[config.mk]
export PLATFORM = asap7
export DESIGN_NAME = bicubic_upsample_ctrl
export DESIGN_NICKNAME = d
export VERILOG_FILES = /design/src/rtl/bicubic_upsample_ctrl.sv
export SDC_FILE = /design/constraint.sdc
export NUM_CORES = 1
export LEC_CHECK = 0
export BUFFER_PORTS_ARGS = -buffer_cell BUFx2_ASAP7_75t_R
export CAP_MARGIN = 0
export CORE_UTILIZATION = 31
export CORNER = BC
export CTS_CLUSTER_SIZE = 10
export DETAILED_ROUTE_END_ITERATION = 8
export HOLD_SLACK_MARGIN = 5.0
export SKIP_LAST_GASP = 1
export SYNTH_ARGS = -nofsm -noshare
export SYNTH_HDL_FRONTEND = slang
export SYNTH_SLANG_ARGS = --single-unit
[constraint.sdc]
# times in ps, capacitances in fF
create_clock -name clk -period 258 [get_ports clk]
set_clock_uncertainty 10 [all_clocks]
set_input_delay 25.8 -clock clk [delete_from_list [all_inputs] [get_ports clk]]
set_output_delay 25.8 -clock clk [all_outputs]
set_load 0.5 [all_outputs]
[src/rtl/bicubic_upsample_ctrl.sv]
// Sequencer for the two-phase bicubic x4 upsample core: holds each 4x4 window across
// both core beats, assembles the 16-pixel output block and tracks block coordinates.
module bicubic_upsample_ctrl #(
  parameter int unsigned CHANNEL_WIDTH = 8,
  parameter int unsigned BLK_W         = 4,
  parameter int unsigned BLK_H         = 4,
  parameter int unsigned CNT_W         = 12
) (
  input  logic                        clk,
  input  logic                        rst_n,
  input  logic                        start,
  output logic                        busy,
  output logic                        frame_done,
  output logic                        sync_err,
  input  logic                        win_valid,
  output logic                        win_ready,
  input  logic [16*CHANNEL_WIDTH-1:0] win_data,
  output logic                        bf_req_valid,
  input  logic                        bcci_req_ready,
  output logic [16*CHANNEL_WIDTH-1:0] p_bus,
  input  logic                        bcci_rsp_valid,
  input  logic [8*CHANNEL_WIDTH-1:0]  bcci_rsp_data,
  output logic                        bf_rsp_ready,
  output logic                        blk_valid,
  input  logic                        blk_ready,
  output logic [16*CHANNEL_WIDTH-1:0] blk_data,
  output logic [CNT_W-1:0]            blk_x,
  output logic [CNT_W-1:0]            blk_y,
  output logic                        blk_last
);

  localparam int unsigned WIN_W  = 16 * CHANNEL_WIDTH;
  localparam int unsigned HALF_W = 8 * CHANNEL_WIDTH;
  localparam logic [CNT_W-1:0] X_MAX = CNT_W'(BLK_W - 1);
  localparam logic [CNT_W-1:0] Y_MAX = CNT_W'(BLK_H - 1);

  typedef enum logic [2:0] {
    IDLE     = 3'd0,
    WAIT_WIN = 3'd1,
    BEAT0    = 3'd2,
    BEAT1    = 3'd3,
    OUT      = 3'd4
  } state_t;

  state_t             state;
  state_t             state_nxt;
  logic [WIN_W-1:0]   win_q;
  logic [WIN_W-1:0]   blk_q;
  logic [CNT_W-1:0]   x_q;
  logic [CNT_W-1:0]   y_q;
  logic               busy_q;
  logic               done_q;
  logic               err_q;

  logic start_acc;
  logic win_hs;
  logic beat0_ok;
  logic beat0_slip;
  logic beat1_ok;
  logic blk_hs;
  logic last_pos;

  assign start_acc  = (state == IDLE) && start;
  assign win_hs     = (state == WAIT_WIN) && win_valid;
  assign beat0_ok   = (state == BEAT0) && bcci_req_ready && bcci_rsp_valid;
  // Ready low in BEAT0 means the core is still in S2; its beat is dropped.
  assign beat0_slip = (state == BEAT0) && !bcci_req_ready;
  assign beat1_ok   = (state == BEAT1) && bcci_rsp_valid;
  assign blk_hs     = (state == OUT) && blk_ready;
  assign last_pos   = (x_q == X_MAX) && (y_q == Y_MAX);

  // State register
  always_ff @(posedge clk or negedge rst_n) begin
    if (!rst_n) begin
      state <= IDLE;
    end else begin
      state <= state_nxt;
    end
  end

  // Next-state logic
  always_comb begin
    state_nxt = state;
    unique case (state)
      IDLE:     if (start)                             state_nxt = WAIT_WIN;
      WAIT_WIN: if (win_valid)                         state_nxt = BEAT0;
      BEAT0:    if (bcci_req_ready && bcci_rsp_valid)  state_nxt = BEAT1;
      BEAT1:    if (bcci_rsp_valid)                    state_nxt = OUT;
      OUT:      if (blk_ready)                         state_nxt = last_pos ? IDLE : WAIT_WIN;
      default:                                         state_nxt = IDLE;
    endcase
  end

  // Handshake outputs decoded from the state register
  always_comb begin
    win_ready    = 1'b0;
    bf_req_valid = 1'b0;
    bf_rsp_ready = 1'b0;
    blk_valid    = 1'b0;
    unique case (state)
      WAIT_WIN: win_ready = 1'b1;
      BEAT0, BEAT1: begin
        bf_req_valid = 1'b1;
        bf_rsp_ready = 1'b1;
      end
      OUT:      blk_valid = 1'b1;
      default: ;
    endcase
  end

  // Window hold and block assembly
  always_ff @(posedge clk or negedge rst_n) begin
    if (!rst_n) begin
      win_q <= '0;
      blk_q <= '0;
    end else begin
      if (win_hs)   win_q <= win_data;
      if (beat0_ok) blk_q[HALF_W-1:0] <= bcci_rsp_data;
      if (beat1_ok) blk_q[WIN_W-1:HALF_W] <= bcci_rsp_data;
    end
  end

  // Frame status and block coordinates
  always_ff @(posedge clk or negedge rst_n) begin
    if (!rst_n) begin
      x_q    <= '0;
      y_q    <= '0;
      busy_q <= 1'b0;
      done_q <= 1'b0;
      err_q  <= 1'b0;
    end else begin
      done_q <= 1'b0;
      if (start_acc) begin
        x_q    <= '0;
        y_q    <= '0;
        busy_q <= 1'b1;
        err_q  <= 1'b0;
      end
      if (beat0_slip) err_q <= 1'b1;
      if (blk_hs) begin
        if (last_pos) begin
          x_q    <= '0;
          y_q    <= '0;
          busy_q <= 1'b0;
          done_q <= 1'b1;
        end else if (x_q == X_MAX) begin
          x_q <= '0;
          y_q <= y_q + CNT_W'(1);
        end else begin
          x_q <= x_q + CNT_W'(1);
        end
      end
    end
  end

  assign p_bus      = win_q;
  assign blk_data   = blk_q;
  assign blk_x      = x_q;
  assign blk_y      = y_q;
  assign blk_last   = (state == OUT) && last_pos;
  assign busy       = busy_q;
  assign frame_done = done_q;
  assign sync_err   = err_q;

endmodule

### Word level (Yosys, flattened, before mapping)

Cells that the tools add are included.

* input bits: 199
* register bits after elaboration: 286

* $add $sub $neg: 2
* muxes and demuxes: 25
* reductions and logical operators: 16
* equality and inequality tests: 11

Operator list (count)
* two-way mux 12 bit: 8
* adder 12 x 1 -> 12 bit, second input constant: 2
* == test 12 x 2 -> 1 bit, second input constant: 2
* two-way mux 3 bit: 5
* case mux 3 bit (5 select lines): 1
* two-way mux 1 bit: 11
* logical AND 1 bit: 10
* inequality test 2 bit, second input constant: 4
* == test 3 x 2 -> 1 bit, second input constant: 2
* AND reduction 5 bit: 1
* nonzero test 2 bit: 2
* == test 3 x 1 -> 1 bit, second input constant: 1
* == test 3 bit, second input constant: 1
* logical NOT 3 bit: 1
* inequality test 2 x 1 -> 1 bit, second input constant: 1
* OR reduction 2 bit: 1
* logical NOT 1 bit: 1

### Logic depth before layout (Yosys ltp)

Gate-level depths: netlist of the first run.

* word-level depth: 6
* gate-level depth with buffers: 7

### Worst setup path after synthesis of the first run

OpenSTA, ideal clock, no wires.

* path type: register to register
* from: register x_q[4], in the netlist blk_x[4]
* to: register y_q[4], in the netlist blk_y[4]
* stages on the path, launching flop included: 6
* setup slack: 48.0 ps
* path buffers: 1
* data required time: 233.1 ps
* arrival time: 185.1 ps
* library setup time: 14.9 ps
* period minus slack after synthesis: 210.0 ps
* cell sequence: DFFASRHQNx1 -> AND4x1 -> AND5x2 -> BUFx3 -> AO31x2 -> AND3x1

* cells in the longest elaborated chain, start to end: 4

Ends and longest elaborated chain
* start, declared: line 49 `logic [CNT_W-1:0] x_q;`
* start signal, assigned: line 150 `x_q <= x_q + CNT_W'(1);`
* == test 12 x 2 -> 1 bit (*): line 70, 146
* two-way mux 12 bit / logical AND 1 bit (equally long branches): line 146, 70
* two-way mux 12 bit (*): line 141 `if (last_pos) begin`
* two-way mux 12 bit (*): line 140 `if (blk_hs) begin`
* end signal, assigned: line 148 `y_q <= y_q + CNT_W'(1);`
* end, declared: line 50 `logic [CNT_W-1:0] y_q;`

Every way passes the cells marked *; elsewhere a longest branch is shown, timed or not.
A chain may end at the register's enable or synchronous reset.

### Final worst setup path of the first run

* from: register y_q[8], in the netlist blk_y[8]
* to: output blk_last

* cells in the longest elaborated chain, start to end: 3

Ends and longest elaborated chain
* == test 12 x 2 -> 1 bit: line 70 `assign last_pos = (x_q == X_MAX) && (y_q == Y_MAX);`
* logical AND 1 bit: line 70
* logical AND 1 bit: line 160 `assign blk_last = (state == OUT) && last_pos;`
* end, declared: line 29 `output logic blk_last`

No other way between the ends.

==> results.cfg, run 1 <==
[die]
initial_utilization_pct = 31.4
coreArea_um2 = 596
die_height_um = 26.6
die_width_um = 26.6
die_area_um2 = 706
io_pins = 487
rows = 90

[placement]
placed_cells = 2222
gp_congestion = 0.586
hpwl_um = 3790
port-buffer-count = 486

[critical_path]
path_class = reg2out
critPathRequiredTime_ps = 222
crit_arrival_ps = 213
crit_path_start_kind = register
path_max_fanout = 5
end_kind = output pin

[layout]
final_common_cell = BUFx2
final_cells = 3061
fillers = 2757
final_cell_mix = BUFx2, INVx1, DFFASRHQNx1, TIEHIx1, AO21x1
n_antenna_cell = 0
drive_gt1_share_pct = 55.2
finish.utilization_pct = 51.9
area_growth_syn_to_layout_pct = 65.2
final_net_count = 3078

[sta]
hold_viol = 0
fin_crit_sh_pct = 96.5
min_period_ps = 249
fmax_mhz = 4020
setup_tns_ps = 0
tightest_slew_ps = 180
slew_violations = 0
grt_setup_unrepaired = no
slew_headroom_pct = 43.7
setup_violations = 0

[pwr]
p_leak_nw = 160
powerDensity_mw_per_mm2 = 28000
vdd.ir_drop.worst_mv = 7.33

[clock_network]
path_clk_slew_ps = 9
cts-root-buf = BUFx8
htreeDepth = 2
cts_tree = done
cts_buffer_depth = 3
cts_buffers = 34
clkLatencyLatePin_ps = 68
cts.sinks = 286

[synth]
synth_seq_cells = 286
netlist_instances = 1304
ys_seq_area_share_pct = 57.9
ys.warnings.count = 1
yosys.cell_types.count = 28
avgSynthCellArea_um2 = 0.144
netlist_area_um2 = 187

[route]
detail_route.wl_per_cell_um = 1.92
dr_total_vias = 18200
drt_wl_total_um = 5870
vias_per_cell = 5.94
drc_errors = 0
drt-initial-drc-count = 245
final_antenna_net_count = 0
drt-pass1-iter-count = 4

[min_path]
hold_class = in2reg

[run]
drv_cap = 0

[global_route]
gr-total-overflow = 0
grt_pass1_wl_um = 8410
grt_use_total_pct = 9.23
grt_max_degree = 50
grt_pass1_vias = 16100

[run_status]
outcome = finished, final reports clean
-- registers in the layout (all words and copies together) (netlist names) --
register	cells
blk_data	128
blk_x	12
blk_y	12
busy	1
frame_done	1
p_bus	128
state	3
sync_err	1
-- stage by stage --
stage | area (um^2) | hold WS [ps] | power, mW | setup WS (ps)
final | 309 | 9.29 | 8.67 | 8.95
after floorplan | 200 | -1.10 | 4.88 | 48.0
after global routing | 309 | 5.14 | 8.96 | 0.0135
after CTS | 285 | -32.3 | 8.42 | 2.50
after detailed placement | 239 | 32.2 | 6.07 | 31.0
after global placement | 239 | 32.1 | 6.05 | 31.3
-- layout make-up --
cell class / count / area, um^2 / share of cell area (%)
clock buffers: 34 / 10.2 / 3.29
well taps: 180 / 5.25 / 1.70
multi-input cells: 654 / 61.0 / 19.7
flip-flops and latches: 286 / 108 / 35.1
clock inverters: 4 / 0.744 / 0.240
tie cells: 286 / 12.5 / 4.05
repair buffers: 1323 / 98.2 / 31.8
inverters: 294 / 12.9 / 4.16
-- what timing repair did --
item                       in CTS  in global routing
setup endpoints to repair       1                 25
gates resized for setup         1                  1
hold buffers                  458                320
pin swaps                       1                  2
hold endpoints to repair      324                105
gates cloned                    0                  0
setup buffers                  12                 11
-- cells in the mapped netlist, drive strengths merged --
master / n / area share, %
AO31: 3 / 0.37
DFFASRHQN: 286 / 58
TIEHI: 1 / 0.023
AND2: 130 / 6.1
OAI22: 1 / 0.078
OA21: 69 / 3.8
AND3: 8 / 0.37
NAND2: 71 / 3.3
OR4: 9 / 0.49
NOR2: 84 / 3.9
OR3: 8 / 0.37
OR2: 9 / 0.42
OA211: 6 / 0.37
AO32: 2 / 0.12
XNOR2: 1 / 0.086
AND4: 12 / 0.65
AO21: 208 / 9.7
NAND3: 5 / 0.43
OAI21: 7 / 0.44
OR5: 9 / 0.57
AND5: 12 / 0.84
BUF: 69 / 2.7
INV: 294 / 6.9
-- worst max-delay path, cell delays in order, from the launching register on --
cell         delay [ps]
DFFASRHQNx1          51
AND4x1               26
AND5x2               34
AND3x1               20
BUFx2                13
-- metal layers --
| metal | track usage, % | vias to the layer above | routed length (um) |
|---|---|---|---|
| M1 | - | 6848 | - |
| M2 | 19.3 | 9537 | 1890 |
| M3 | 19.1 | 1414 | 2930 |
| M4 | 3.51 | 372 | 692 |
| M5 | 3.37 | 0 | 359 |
| M6 | 0 | 0 | 0 |
| M7 | 0 | - | 0 |
-- logic make-up after synthesis --
logic type	after synthesis	synth area share, %
flops	286	57.9
compound gates	296	14.9
other cells	1	0.0234
simple gates	357	17.5
xor+xnor	1	0.0857
buf+inv	363	9.61
-- path summary, 6_finish.rpt --
check,startpoint,end,slack [ps],depth (start not counted)
max,blk_y[8],blk_last,9,4
min,win_data[5],p_bus[5],9,6
max reg2reg,state[1],p_bus[11],9,9
min reg2reg,p_bus[56],p_bus[56],38,2
max in group asynchronous,rst_n,p_bus[34],155,5
min in group asynchronous,rst_n,p_bus[64],11,5
-- power breakdown --
group	internal, mW	switching, mW	total (mW)
clock network	1.13	0.717	1.84
registers	2.64	0.393	3.04
logic	2.22	1.57	3.79
Power figures use the tool's default switching activity.
==> run 2, diff against run 1 <==
==> constraint.sdc (replaced) <==
# times in ps, capacitances in fF
create_clock -name clk -period 258 [get_ports clk]
set_clock_uncertainty 10 [all_clocks]
set_input_delay 12.9 -clock clk [delete_from_list [all_inputs] [get_ports clk]]
set_output_delay 12.9 -clock clk [all_outputs]
set_load 0.5 [all_outputs]
==> run 2 against run 1 <==
Clock-buffer cell count unchanged; cell count is 5.9% higher; cell area is 4.1% higher; global-route usage increased by 0.063 points; worst setup slack worse by 4.4 ps; combinational power grew 1%; sequential share of layout area decreased by 1.4 points; fmax fell by 1.7%.
==> results.cfg, run 2 (synthesized netlist as in run 1, its figures left out) <==
[global_route]
grt_pass1_wl_um = 8480
grt_max_degree = 53
grt_use_total_pct = 9.29
gr-total-overflow = 0
grt_pass1_vias = 16100

[die]
coreArea_um2 = 596
die_height_um = 26.6
rows = 90
io_pins = 487
die_width_um = 26.6
die_area_um2 = 706
initial_utilization_pct = 31.4

[route]
detail_route.wl_per_cell_um = 1.97
drc_errors = 0
drt-initial-drc-count = 433
drt_wl_total_um = 6400
dr_total_vias = 19200
drt-pass1-iter-count = 4
final_antenna_net_count = 0
vias_per_cell = 5.92

[layout]
drive_gt1_share_pct = 57.7
final_net_count = 3259
n_antenna_cell = 0
fillers = 2633
final_cell_mix = BUFx2, INVx1, DFFASRHQNx1, TIEHIx1, AO21x1
final_common_cell = BUFx2
finish.instance_area_um2 = 322
final_cells = 3242
area_growth_syn_to_layout_pct = 72.0

[pwr]
powerDensity_mw_per_mm2 = 27100
p_leak_nw = 166
vdd.ir_drop.worst_mv = 8.82
total_power_mw = 8.73

[critical_path]
crit_path_start_kind = register
reg2reg_from = state[2]
path_max_fanout = 34
critPathRequiredTime_ps = 309
rr_endpoint = p_bus[32]
reg2reg_depth = 5
endpoint = p_bus[32]
setup.worst_path.start = state[2]
path_class = reg2reg
crit_arrival_ps = 304
r2r_slack_ps = 5
end_kind = register

[clock_network]
clkLatencyLatePin_ps = 69
cts_tree = done
htreeDepth = 2
cts-root-buf = BUFx8
cts.sinks = 286
cts_buffers = 34
path_clk_slew_ps = 9
cts_buffer_depth = 3

[sta]
fmax_mhz = 3950
slew_headroom_pct = 41.7
setup_slack_ps = 4.53
tightest_slew_ps = 186
slew_violations = 0
hold_viol = 0
min_period_ps = 253
fin_crit_sh_pct = 98.2
setup_violations = 0

[placement]
hpwl_um = 3850
port-buffer-count = 486
gp_congestion = 0.573
place_ws_ps = 25.0
placed_area_um2 = 239
placed_cells = 2222

[run]
drv_cap = 0

[min_path]
min_path_cells = 7
hold_class = in2reg

[run_status]
outcome = finished, final reports clean
==> run 2: cell types whose count changed in the layout (fill, tap and decap cells not counted), sizes merged <==
cell  previous run  this run
BUF           1357      1538
==> run 2: metrics by stage <==
stage / TNS [ps] / hold WS [ps] / util (%)
CTS: 0 / -47.7 / 47.6
global route: -1.77 / 4.37 / 54.0
detailed placement: 0 / 19.1 / 40.2
finish: 0 / 8.24 / 54.0
global placement: 0 / 19.0 / 40.2
floorplan: 0 / -14.0 / -
==> run 2: timing repair <==
action | 4_1_cts | 5_1_grt
gates resized for setup | 0 | 0
pin swaps | 1 | 1
endpoints found under the setup margin | 1 | 7
endpoints found under the hold margin | 528 | 153
setup buffers | 1 | 4
hold buffers | 456 | 521
==> run 2: metal layers <==
metal,GRT usage (%),up-vias,wire (um)
M6,0,4,1
M3,19.3,1499,3260
M1,-,7210,-
M5,3.51,4,434
M7,0,-,9
M4,3.39,438,739
M2,19.3,10000,1960
==> run 2: worst min-delay path by stage <==
stage	start	to	slack, ps
floorplan	rst_n	blk_data[0]	-14
global placement	bcci_rsp_data[2]	blk_data[66]	19
detailed placement	bcci_rsp_data[29]	blk_data[93]	19
CTS	win_data[30]	p_bus[30]	-48
global route	win_data[35]	p_bus[35]	4
finish	win_data[35]	p_bus[35]	8
==> run 2: report_power, final <==
group / switching, mW / internal (mW) / leakage (nW) / total [mW]
registers: 0.420 / 2.64 / 32.8 / 3.06
clock network: 0.715 / 1.13 / 10.7 / 1.84
logic: 1.59 / 2.24 / 123 / 3.83
==> run 2: critical path: stages (launching register included) <==
cell	delay, ps
DFFASRHQNx1	67
INVx1	27
OR3x2	49
BUFx6f	31
AO21x1	23
BUFx2	13
==> run 2: layout make-up <==
cell class / count / area (um^2) / area share [%]
clock buffers: 34 / 10.2 / 3.16
multi-input cells: 654 / 60.8 / 18.9
well taps: 180 / 5.25 / 1.63
repair buffers: 1504 / 111 / 34.5
clock inverters: 4 / 0.744 / 0.231
flip-flops and latches: 286 / 108 / 33.7
tie cells: 286 / 12.5 / 3.89
inverters: 294 / 12.9 / 3.99
==> run 3, diff against run 2 <==
ABC_AREA = 1   (was not set)
SETUP_SLACK_MARGIN = 50.0   (was not set)
clock period = 213 ps   (was 258 ps; I/O delays follow)
==> run 3 against run 2 <==
The run now ends with setup timing unresolved; core utilization is 7.1 points higher; global-route usage rose by 1.6 points; first-iteration DRC count up 3.2%; die area rose by 6.1%; power increased by 50%; register-to-register slack got worse by 23 ps; critical path depth rose by 5; largest power group unchanged.
==> results.cfg, run 3 <==
[run_status]
outcome = finished with violations
violations = setup timing

[synth]
ys.warnings.count = 1
ys_seq_area_share_pct = 54.3
synth_ff_type = DFFASRHQNx1
synth_seq_cells = 286
netlist.area_leader.share_pct = 54.3
synth_area_leader_cell = DFFASRHQNx1
avgSynthCellArea_um2 = 0.145
synth-xor-area-share_pct = 0.804
synthArstFlopShare_pct = 100
yosys.cell_types.count = 36
synth_most_common_cell = INVx1
synthTopCellsByCount = INVx1, DFFASRHQNx1, AND3x1
synth_fa_ha_area_share_pct = 0
synth_comb_area_leader = simple AND/OR/NAND/NOR gates
synth_compound_area_share_pct = 15.2
netlist_instances = 1375
netlist_area_um2 = 199
synthTopCellsByArea = DFFASRHQNx1, INVx1, AND3x1
yosys.area_share.simple_pct = 18.3

[critical_path]
cpMaxStageDelayCell = DFFASRHQNx1
path_common_cell = BUFx12f
crit_chain = BUFx3 -> INVx2 -> OR3x2 -> INVx4 -> BUFx12f -> BUFx6f -> BUFx12f -> BUFx12f -> AND3x1 -> AO21x2
crit_arrival_ps = 269
end_kind = register
crit_path_start_kind = register
r2r_slack_ps = -18
path_class = reg2reg
path_max_fanout = 6
cpLargestDelayFamily = buffers and inverters
critPathRequiredTime_ps = 251
max_stage_delay_ps = 43
cp_num_buf_inv = 7

[die]
die_width_um = 27.4
die_height_um = 27.4
initial_utilization_pct = 31.4
rows = 93
coreArea_um2 = 636
io_pins = 487
die_area_um2 = 749

[pwr]
vdd.ir_drop.worst_mv = 11.6
total_power_mw = 13.1
pwr-share-clk_pct = 17.1
p_sw_share_pct = 32.5
seqPwrFrac_pct = 28.2
power.internal_mw = 8.87
p_leak_nw = 237
powerDensity_mw_per_mm2 = 33800
switching_power_mw = 4.26
power_frac_comb_pct = 54.6

[layout]
final_common_cell = BUFx2
final_cells = 3744
fillers = 2437
area_growth_syn_to_layout_pct = 95.0
drive_gt1_share_pct = 66.2
final_cell_mix = BUFx2, DFFASRHQNx1, TIEHIx1, BUFx3, INVx1
final_net_count = 3709
n_antenna_cell = 0

[sta]
slew_headroom_pct = 64.8
fin_crit_sh_pct = 108
setup_slack_ps = -18.1
tightest_slew_ps = 113
slew_violations = 0
fmax_mhz = 4330
grt_setup_unrepaired = yes
hold_viol = 0
setup_violations = 195
min_period_ps = 231

[clock_network]
cts.sinks = 286
htreeDepth = 2
cts_buffer_depth = 3
path_clk_slew_ps = 9
clkLatencyLatePin_ps = 67
cts_buffers = 34
cts-root-buf = BUFx8
cts_tree = done

[placement]
placed_cells = 2366
port-buffer-count = 486
hpwl_um = 4170
gp_congestion = 0.568

[route]
vias_per_cell = 6.23
dr_total_vias = 23300
detail_route.wl_per_cell_um = 2.26
drt-initial-drc-count = 447
final_antenna_net_count = 0
drc_errors = 0
drt-pass1-iter-count = 4
drt_wl_total_um = 8470

[global_route]
grt_pass1_wl_um = 10500
grt_pass1_vias = 18700
grt_max_degree = 48
gr-total-overflow = 0
grt_use_total_pct = 10.9

[min_path]
hold_class = in2async

[run]
drv_cap = 0
## run 3: cell types whose count changed after synthesis, moves of 11 or more
cell | previous run | this run
NAND2x1 | 71 | 106
AND5x1 | 11 | 0
AO21x1 | 206 | 92
AND3x1 | 8 | 139
BUFx6f | 1 | 30
AND2x2 | 130 | 16
NOR2x1 | 84 | 100
BUFx2 | 67 | 30
AO21x2 | 2 | 112
## run 3: final cells by class
type,count,area (um^2),share of cell area [%]
Clock buffer,35,10.5,2.70
Clock inverter,2,0.219,0.0562
Inverter,299,13.9,3.58
Multi-Input combinational cell,713,77.8,20.0
Sequential cell,286,108,27.9
Tap cell,233,6.79,1.75
Tie cell,286,12.5,3.22
Timing Repair Buffer,1890,159,40.8
## run 3: layer usage
metal  routed length [um]  track usage, %  up-vias  part of all wire, %
M2                   2490            23.4    12300                   29
M6                      0               0        4                    0
M5                    607            3.03        4                  7.2
M1                      -               -     8216                    -
M4                   1050            3.61      570                   12
M3                   4320            23.2     2225                   51
M7                      8               0        -                0.094
## run 3: cells by family (layout without fill, tap and decap cells)
logic type                after synthesis  after routing
other                                   1            286
DFF                                   286            286
and+or+nand+nor                       395            399
AOI/OAI and AO/OA                     304            304
xor gates and xnor gates               10             10
buffers and inverters                 379           2226
## run 3: power groups by stage
stage               clock network, mW  registers [mW]  logic (mW)
finish                           2.25            3.71        7.17
global route                     2.33            3.74        7.37
CTS                              2.26            3.72        6.31
detailed placement                  0            3.89        4.46
global placement                    0            3.88        4.43
floorplan                           0            3.84        3.21
## run 3: metrics by stage
stage / setup TNS (ps) / setup slack [ps] / cell area, um^2 / hold WS [ps] / utilization (%)
global route: -2222 / -23.6 / 389 / 5.42 / 61.2
CTS: -338 / -20.7 / 343 / -46.5 / 54.0
detailed placement: 0 / 4.01 / 259 / 8.45 / 40.8
global placement: 0 / 5.45 / 259 / 8.82 / 40.8
finish: -1288 / -18.1 / 389 / 9.02 / 61.2
floorplan: 0 / 17.7 / 221 / -16.3 / -
## run 3: worst register-to-register path, delay by kind of cell (launching register included)
family	cells	stage delay [ps]
buffers and inverters	7	96
AND/OR/NAND/NOR	2	47
flip-flops	1	43
AO/OA/AOI/OAI	1	16
## run 3: worst paths after layout
check                        startpoint         to  depth (start not counted)
min reg2reg                        busy       busy                          1
min                               rst_n  p_bus[62]                          6
min in group clk           win_data[19]  p_bus[19]                          7
max                            state[1]  p_bus[16]                         10
max reg2reg                    state[1]  p_bus[16]                         10
max in group asynchronous         rst_n  p_bus[15]                          7
## run 3: timing repair
action                                  4_1_cts  5_1_grt
endpoints found under the setup margin      416      371
gates cloned                                 53        3
hold buffers                                529      500
setup buffers                               185       71
resized for setup                           328       52
pin swaps                                    39       29
endpoints found under the hold margin       572      140
